<file path="config.mk">
export PLATFORM = asap7
export DESIGN_NAME = uart_slave
export DESIGN_NICKNAME = d
export VERILOG_FILES = /design/src/rtl/uart_slave.sv
export SDC_FILE = /design/constraint.sdc
export NUM_CORES = 1
export LEC_CHECK = 0
export BUFFER_PORTS_ARGS = -buffer_cell BUFx4_ASAP7_75t_R
export CORE_MARGIN = 1
export CORE_UTILIZATION = 55
export CORNER = TC
export DETAILED_ROUTE_END_ITERATION = 7
export HOLD_SLACK_MARGIN = 2.0
export PLACE_DENSITY_LB_ADDON = 0.1
export SETUP_SLACK_MARGIN = 5.0
export SLEW_MARGIN = 20
export SYNTH_ARGS = -nofsm -noshare
export SYNTH_HDL_FRONTEND = slang
export SYNTH_SLANG_ARGS = --single-unit
</file>
<file path="constraint.sdc">
# times in ps, capacitances in fF
create_clock -name clk -period 1180 [get_ports clk]
set_clock_uncertainty 15 [all_clocks]
set_input_delay 0 -clock clk [delete_from_list [all_inputs] [get_ports clk]]
set_output_delay 0 -clock clk [all_outputs]
set_load 2 [all_outputs]
</file>
<file path="src/rtl/uart_slave.sv">
// UART peripheral on a 16-bit strobed slave bus: DATA, STATUS and BAUDDIV registers,
// a 4-entry transmit FIFO, and 8N1 transmit/receive engines sharing one baud divisor.
module uart_slave #(
  parameter logic [15:0] DEFAULT_DIV = 16'd434
) (
  input  logic        clk,
  input  logic        reset_n,
  input  logic [7:0]  slave_addr,
  input  logic [15:0] slave_write,
  output logic [15:0] slave_read,
  input  logic        slave_uds,
  input  logic        slave_lds,
  input  logic        slave_we,
  output logic        slave_ack,
  output logic        uart_tx,
  input  logic        uart_rx
);

  typedef enum logic [1:0] {TX_IDLE, TX_START, TX_DATA, TX_STOP} tx_state_e;
  typedef enum logic [1:0] {RX_IDLE, RX_START, RX_DATA, RX_STOP} rx_state_e;

  logic        armed_q, ack_q;
  logic [15:0] rd_q;
  logic [15:0] div_q;
  logic [7:0]  rx_data_q;
  logic        rx_valid_q, rx_ovr_q, tx_ovf_q, rx_ferr_q;

  logic [7:0]  fifo_mem_q [4];
  logic [1:0]  wr_ptr_q, rd_ptr_q;
  logic [2:0]  fifo_cnt_q;

  tx_state_e   tx_state_q;
  logic        tx_q;
  logic [15:0] tx_cnt_q, tx_div_q;
  logic [2:0]  tx_bit_q;
  logic [6:0]  tx_sh_q;

  rx_state_e   rx_state_q;
  logic        rx_m_q, rx_s_q, rx_p_q;
  logic [15:0] rx_cnt_q, rx_div_q;
  logic [2:0]  rx_bit_q;
  logic [7:0]  rx_sh_q;

  logic        strobe_s, acc_s, wr_s, rd_s;
  logic [1:0]  sel_s;
  logic        push_req_s, push_ok_s, pop_s, ovf_set_s, data_rd_s, stat_wr_s;
  logic        full_s, empty_s, tx_end_s, rx_half_s, rx_end_s, rx_stop_s;
  logic        rx_done_s, rx_ferr_s;
  logic [15:0] eff_div_s, status_s, rdata_s;

  assign slave_ack  = ack_q;
  assign slave_read = rd_q;
  assign uart_tx    = tx_q;

  // An access is taken on the first sampled edge only; strobes held through reset are ignored.
  assign strobe_s  = slave_uds | slave_lds;
  assign acc_s     = armed_q & strobe_s & ~ack_q;
  assign wr_s      = acc_s & slave_we;
  assign rd_s      = acc_s & ~slave_we;

  // Register decode on the full byte address so that odd addresses alias the even register.
  always_comb begin
    case (slave_addr)
      8'h00, 8'h01: sel_s = 2'd1;
      8'h02, 8'h03: sel_s = 2'd2;
      8'h04, 8'h05: sel_s = 2'd3;
      default:      sel_s = 2'd0;
    endcase
  end

  assign push_req_s = wr_s & (sel_s == 2'd1) & slave_lds;
  assign data_rd_s  = rd_s & (sel_s == 2'd1);
  assign stat_wr_s  = wr_s & (sel_s == 2'd2) & slave_lds;

  assign eff_div_s  = (div_q < 16'd16) ? 16'd16 : div_q;
  assign full_s     = (fifo_cnt_q == 3'd4);
  assign empty_s    = (fifo_cnt_q == 3'd0);
  assign tx_end_s   = (tx_cnt_q == tx_div_q - 16'd1);
  // The head byte stays in the FIFO while it is on the wire and is popped at the end of its stop bit.
  assign pop_s      = (tx_state_q == TX_STOP) & tx_end_s;
  assign push_ok_s  = push_req_s & (~full_s | pop_s);
  assign ovf_set_s  = push_req_s & full_s & ~pop_s;

  assign rx_half_s  = (rx_cnt_q == {1'b0, rx_div_q[15:1]} - 16'd1);
  assign rx_end_s   = (rx_cnt_q == rx_div_q - 16'd1);
  assign rx_stop_s  = (rx_state_q == RX_STOP) & rx_end_s;
  assign rx_done_s  = rx_stop_s & rx_s_q;
  assign rx_ferr_s  = rx_stop_s & ~rx_s_q;

  assign status_s = {9'd0, rx_ferr_q, tx_ovf_q, (tx_state_q != TX_IDLE), empty_s, full_s,
                     rx_ovr_q, rx_valid_q};

  // Read data mux for the addressed register.
  always_comb begin
    case (sel_s)
      2'd1:    rdata_s = {8'h00, rx_data_q};
      2'd2:    rdata_s = status_s;
      2'd3:    rdata_s = div_q;
      default: rdata_s = 16'h0000;
    endcase
  end

  // Bus handshake: acknowledge, read data capture and post-reset strobe arming.
  always_ff @(posedge clk or negedge reset_n) begin
    if (!reset_n) begin
      armed_q <= 1'b0;
      ack_q   <= 1'b0;
      rd_q    <= 16'h0000;
    end else begin
      armed_q <= armed_q | ~strobe_s;
      ack_q   <= armed_q & strobe_s;
      if (!(armed_q & strobe_s)) begin
        rd_q <= 16'h0000;
      end else if (acc_s) begin
        rd_q <= rdata_s;
      end
    end
  end

  // Control registers and sticky flags; a flag being set wins over a same-cycle clear.
  always_ff @(posedge clk or negedge reset_n) begin
    if (!reset_n) begin
      div_q      <= DEFAULT_DIV;
      rx_data_q  <= 8'h00;
      rx_valid_q <= 1'b0;
      rx_ovr_q   <= 1'b0;
      tx_ovf_q   <= 1'b0;
      rx_ferr_q  <= 1'b0;
    end else begin
      if (wr_s && sel_s == 2'd3 && slave_uds) div_q[15:8] <= slave_write[15:8];
      if (wr_s && sel_s == 2'd3 && slave_lds) div_q[7:0]  <= slave_write[7:0];
      if (ovf_set_s) tx_ovf_q <= 1'b1;
      else if (stat_wr_s && slave_write[5]) tx_ovf_q <= 1'b0;
      if (rx_ferr_s) rx_ferr_q <= 1'b1;
      else if (stat_wr_s && slave_write[6]) rx_ferr_q <= 1'b0;
      if (rx_done_s && rx_valid_q && !data_rd_s) rx_ovr_q <= 1'b1;
      else if (stat_wr_s && slave_write[1]) rx_ovr_q <= 1'b0;
      if (rx_done_s) begin
        rx_data_q  <= rx_sh_q;
        rx_valid_q <= 1'b1;
      end else if (data_rd_s) begin
        rx_valid_q <= 1'b0;
      end
    end
  end

  // Transmit FIFO storage and occupancy.
  always_ff @(posedge clk or negedge reset_n) begin
    if (!reset_n) begin
      for (int i = 0; i < 4; i++) fifo_mem_q[i] <= 8'h00;
      wr_ptr_q   <= 2'd0;
      rd_ptr_q   <= 2'd0;
      fifo_cnt_q <= 3'd0;
    end else begin
      if (push_ok_s) begin
        fifo_mem_q[wr_ptr_q] <= slave_write[7:0];
        wr_ptr_q             <= wr_ptr_q + 2'd1;
      end
      if (pop_s) rd_ptr_q <= rd_ptr_q + 2'd1;
      fifo_cnt_q <= fifo_cnt_q + {2'b00, push_ok_s} - {2'b00, pop_s};
    end
  end

  // Transmit FSM; the divisor is latched at each start bit.
  always_ff @(posedge clk or negedge reset_n) begin
    if (!reset_n) begin
      tx_state_q <= TX_IDLE;
      tx_q       <= 1'b1;
      tx_cnt_q   <= 16'd0;
      tx_div_q   <= 16'd16;
      tx_bit_q   <= 3'd0;
      tx_sh_q    <= 7'd0;
    end else begin
      case (tx_state_q)
        TX_IDLE: begin
          tx_q     <= 1'b1;
          tx_cnt_q <= 16'd0;
          if (!empty_s) begin
            tx_state_q <= TX_START;
            tx_q       <= 1'b0;
            tx_div_q   <= eff_div_s;
          end
        end
        TX_START: begin
          if (tx_end_s) begin
            tx_state_q <= TX_DATA;
            tx_cnt_q   <= 16'd0;
            tx_bit_q   <= 3'd0;
            tx_q       <= fifo_mem_q[rd_ptr_q][0];
            tx_sh_q    <= fifo_mem_q[rd_ptr_q][7:1];
          end else begin
            tx_cnt_q <= tx_cnt_q + 16'd1;
          end
        end
        TX_DATA: begin
          if (tx_end_s) begin
            tx_cnt_q <= 16'd0;
            if (tx_bit_q == 3'd7) begin
              tx_state_q <= TX_STOP;
              tx_q       <= 1'b1;
            end else begin
              tx_bit_q <= tx_bit_q + 3'd1;
              tx_q     <= tx_sh_q[0];
              tx_sh_q  <= {1'b0, tx_sh_q[6:1]};
            end
          end else begin
            tx_cnt_q <= tx_cnt_q + 16'd1;
          end
        end
        TX_STOP: begin
          if (tx_end_s) begin
            tx_cnt_q <= 16'd0;
            if (fifo_cnt_q > 3'd1 || push_ok_s) begin
              tx_state_q <= TX_START;
              tx_q       <= 1'b0;
              tx_div_q   <= eff_div_s;
            end else begin
              tx_state_q <= TX_IDLE;
            end
          end else begin
            tx_cnt_q <= tx_cnt_q + 16'd1;
          end
        end
        default: begin
          tx_state_q <= TX_IDLE;
          tx_q       <= 1'b1;
        end
      endcase
    end
  end

  // Receive synchroniser and FSM; the extra stage rx_p_q provides falling-edge detection.
  always_ff @(posedge clk or negedge reset_n) begin
    if (!reset_n) begin
      rx_m_q     <= 1'b1;
      rx_s_q     <= 1'b1;
      rx_p_q     <= 1'b1;
      rx_state_q <= RX_IDLE;
      rx_cnt_q   <= 16'd0;
      rx_div_q   <= 16'd16;
      rx_bit_q   <= 3'd0;
      rx_sh_q    <= 8'h00;
    end else begin
      rx_m_q <= uart_rx;
      rx_s_q <= rx_m_q;
      rx_p_q <= rx_s_q;
      case (rx_state_q)
        RX_IDLE: begin
          rx_cnt_q <= 16'd0;
          if (rx_p_q && !rx_s_q) begin
            rx_state_q <= RX_START;
            rx_div_q   <= eff_div_s;
          end
        end
        RX_START: begin
          if (rx_half_s) begin
            rx_cnt_q   <= 16'd0;
            rx_bit_q   <= 3'd0;
            rx_state_q <= rx_s_q ? RX_IDLE : RX_DATA;
          end else begin
            rx_cnt_q <= rx_cnt_q + 16'd1;
          end
        end
        RX_DATA: begin
          if (rx_end_s) begin
            rx_cnt_q <= 16'd0;
            rx_sh_q  <= {rx_s_q, rx_sh_q[7:1]};
            if (rx_bit_q == 3'd7) rx_state_q <= RX_STOP;
            else rx_bit_q <= rx_bit_q + 3'd1;
          end else begin
            rx_cnt_q <= rx_cnt_q + 16'd1;
          end
        end
        RX_STOP: begin
          if (rx_end_s) begin
            rx_cnt_q   <= 16'd0;
            rx_state_q <= RX_IDLE;
          end else begin
            rx_cnt_q <= rx_cnt_q + 16'd1;
          end
        end
        default: rx_state_q <= RX_IDLE;
      endcase
    end
  end

endmodule

</file>
==> impl_metrics.yaml <==
pwr:
  peakVddDrop_mv: 1.216
  leakage_uw: 0.1554
  pwr-share-clk_pct: 41.2
  netSwitchingFraction_pct: 37.37
  pwr_density_cell_nw_per_um2: 2085
  p_seq_share_pct: 36.6
  internal_power_uw: 252.5
  p_comb_share_pct: 22.2
  p_switching_uw: 150.7
setup_path:
  crit_family: "simple AND/OR/NAND/NOR gates"
  r2r_cells: 8
  end_kind: "register"
  timing.rr.end: "fifo_mem_q[22]$_DFFE_PN0P_"
  reg2reg_slack_ps: 581
  crit_buf_inv: 1
  worstPathCellList: "AND4x1 > AND4x1 > XNOR2x2 > AOI211x1 > AO33x2 > NAND2x1 > OA21x2 > BUFx2"
  crit_start: "tx_div_q[1]$_DFFE_PN0P_"
  path_max_fanout: 38
  critPathMaxStageDelay_ps: 118
  start_kind: "register"
  crit_slowest_cell: "AND4x1"
  critPathKind: "reg2reg"
  r2r_start: "tx_div_q[1]$_DFFE_PN0P_"
  required_ps: 1237
  crit_top_cell: "AND4x1"
  cp.arrival_ps: 656
timing:
  hold_slack_ps: 5.036
  grt_setup_unrepaired: "false"
  final.setup.tns_ps: 0
  hold_viol: 0
  min_period_over_period_pct: 50.74
  fin_crit_ps: 598.8
  slew_violations: 0
  worst_slew_pin_slew_ps: 228.6
  setup_viol: 0
  max_slew_margin_pct: 28.58
  fmax_ghz: 1.670
layout:
  nets: 1486
  drive_above_1_share_pct: 34.33
  seq_area_sq_um: 67.48
  multi_input_area_sq_um: 87.28
  synthToLayoutAreaGrowth_pct: 16.16
  num_antenna_cells: 0
  nFillCells: 1567
global_routing:
  grt_busiest_layer: "M2"
  grt_max_degree: 91
  grt_pass1_wl_um: 5517
  use_m4_pct: 2.070
  grtUsagem2_pct: 26.38
  grtUsageTotal_pct: 11.30
  grt_overflow: 0
  use_m3_pct: 23.92
  grt_pass1_vias: 10910
routing:
  dr.pass1.iters: 4
  drt-initial-drc-count: 264
  wl_m4_um: 268
  num_vias: 11880
  viasPerCell: 7.445
  wl_per_cell_um: 2.183
  ant_nets: 0
  wl_m2_um: 1294
  remaining_drc_errors: 0
  m3_length_um: 1846
  routed_wirelength_um: 3484
job:
  max_cap_violations: 0
logic_synthesis:
  ys_ff_latch: 178
  syn_area_sq_um: 166.5
  yosys-top-cells-area: "DFFASRHQNx1, XNOR2x2, OA21x2"
  yosysSeqAreaShare_pct: 40.53
  synth_cell_types: 49
  yosys.area.top_type: "DFFASRHQNx1"
  synthArstFlopShare_pct: 100.0
  yosysMostFrequentCell: "DFFASRHQNx1"
  ys_warn_count: 1
  synth_top_area_share_pct: 40.53
  synthTopCellsByCount: "DFFASRHQNx1, INVx1, NAND2x1, OA21x2, AND3x1"
  synth-main-ff-cell: "DFFASRHQNx1"
  syn_inst: 1150
  synth_area_per_cell_sq_um: 0.1448
placed_design:
  place_congestion: 0.5770
  io_buffer_count: 46
  dpl.hpwl_um: 2399
outcome:
  status: "finished, final reports clean"
floorplan:
  die_w_um: 19.40
  design.core.area_sq_um: 299.5
  die_h_um: 19.40
  design.die.area_sq_um: 376.3
  ioPinCount: 48
  row_count: 64
  start_util_pct: 55.59
min_path:
  hold_class: "in2async"
cts:
  cts_tree: "built"
  cts_setup_buffers: 0
  ctsHoldBuffers: 132
  cts_buffer_depth: 2
  cts.clk_slew.worst_paths_ps: 21
  htreeDepth: 4
  cts_sinks: 178
  numCtsBuffers: 17
  cts_root_buf: "BUFx4"
  clock_latency_ps: 91
metal layers:
metal	vias up	part of all wire, %
M2	6752	37
M4	76	7.7
M3	623	53
M7	-	0
M5	0	2.2
M1	4431	-
M6	0	0
registers in the layout, indices dropped and copies added (netlist names), 3 cells and up:
name	count
div_q	16
tx_cnt_q	16
fifo_mem_q	32
fifo_cnt_q	3
tx_bit_q	3
rx_data_q	8
rx_bit_q	3
rx_cnt_q	16
rx_sh_q	8
tx_div_q	16
tx_sh_q	7
slave_read	16
rx_div_q	16
worst max-delay path by stage:
stage                                 endpoint  cells after the start  slack, ps
floorplan              rx_bit_q[0]$_DFFE_PN0P_                     10        760
global route        fifo_mem_q[22]$_DFFE_PN0P_                      8        571
CTS                 fifo_mem_q[22]$_DFFE_PN0P_                      8        593
global placement     fifo_mem_q[6]$_DFFE_PN0P_                      7        610
finish              fifo_mem_q[22]$_DFFE_PN0P_                      8        581
detailed placement   fifo_mem_q[2]$_DFFE_PN0P_                      7        613
tightest hold or removal path: stages:
cell,delay (ps)
BUFx2,13
BUFx2,16
BUFx2,16
BUFx2,16
BUFx5,18
BUFx2,22
BUFx8,36
cell families after synthesis:
family                     after synthesis  share of synthesized area, %
AOI/OAI and AO/OA                      289                         20.74
xor gates and xnor gates                77                         7.417
adders and majority gates                1                        0.1226
buffers and inverters                  193                         7.032
DFF                                    178                         40.53
other                                    1                       0.02627
and+or+nand+nor                        411                         24.13
power by group through the flow:
stage | Combinational [uW] | Sequential [uW] | Clock (uW)
after floorplan | 86.7 | 138 | 0
after global placement | 81.8 | 151 | 0
after detailed placement | 82.8 | 151 | 0
after CTS | 89.2 | 148 | 166
after global routing | 93.8 | 149 | 172
final | 89.7 | 148 | 166
cell type report:
type / count / area share [%]
Inverter: 121 / 2.736
Tap cell: 128 / 1.930
Clock buffer: 17 / 1.741
Timing Repair Buffer: 181 / 7.621
Clock inverter: 15 / 1.937
Multi-Input combinational cell: 778 / 45.12
Sequential cell: 178 / 34.89
Tie cell: 178 / 4.025
cell usage in the layout, fill, tap and decap left out, types with 13 or more instances in the layout:
master,count
OAI22x1,18
OAI21x1,15
NAND2x1,85
AND4x1,30
OR2x2,15
AND3x1,71
XOR2x2,23
DFFASRHQNx1,178
NOR2x1,25
AND2x2,62
BUFx2,132
BUFx4,46
OR4x1,14
AO21x1,62
OR3x1,50
AOI21x1,38
AOI221x1,14
BUFx10,16
AND5x1,15
INVx1,121
TIEHIx1,178
XNOR2x2,54
NAND3x1,13
OA211x2,20
OA21x2,84
through the flow:
step                std cells  area [sq um]  util, %  power (uW)  setup slack (ps)
floorplan                1327         174.2        -       224.9             760.2
global placement         1431         176.5    58.93       232.6             609.9
detailed placement       1431         176.5    58.93       233.9             612.5
CTS                      1595         193.3    64.55       403.1             593.1
global route             1596         193.4    64.57       415.0             570.6
finish                   1596         193.4    64.57       403.3             581.2
Power figures use the tool's default switching activity.
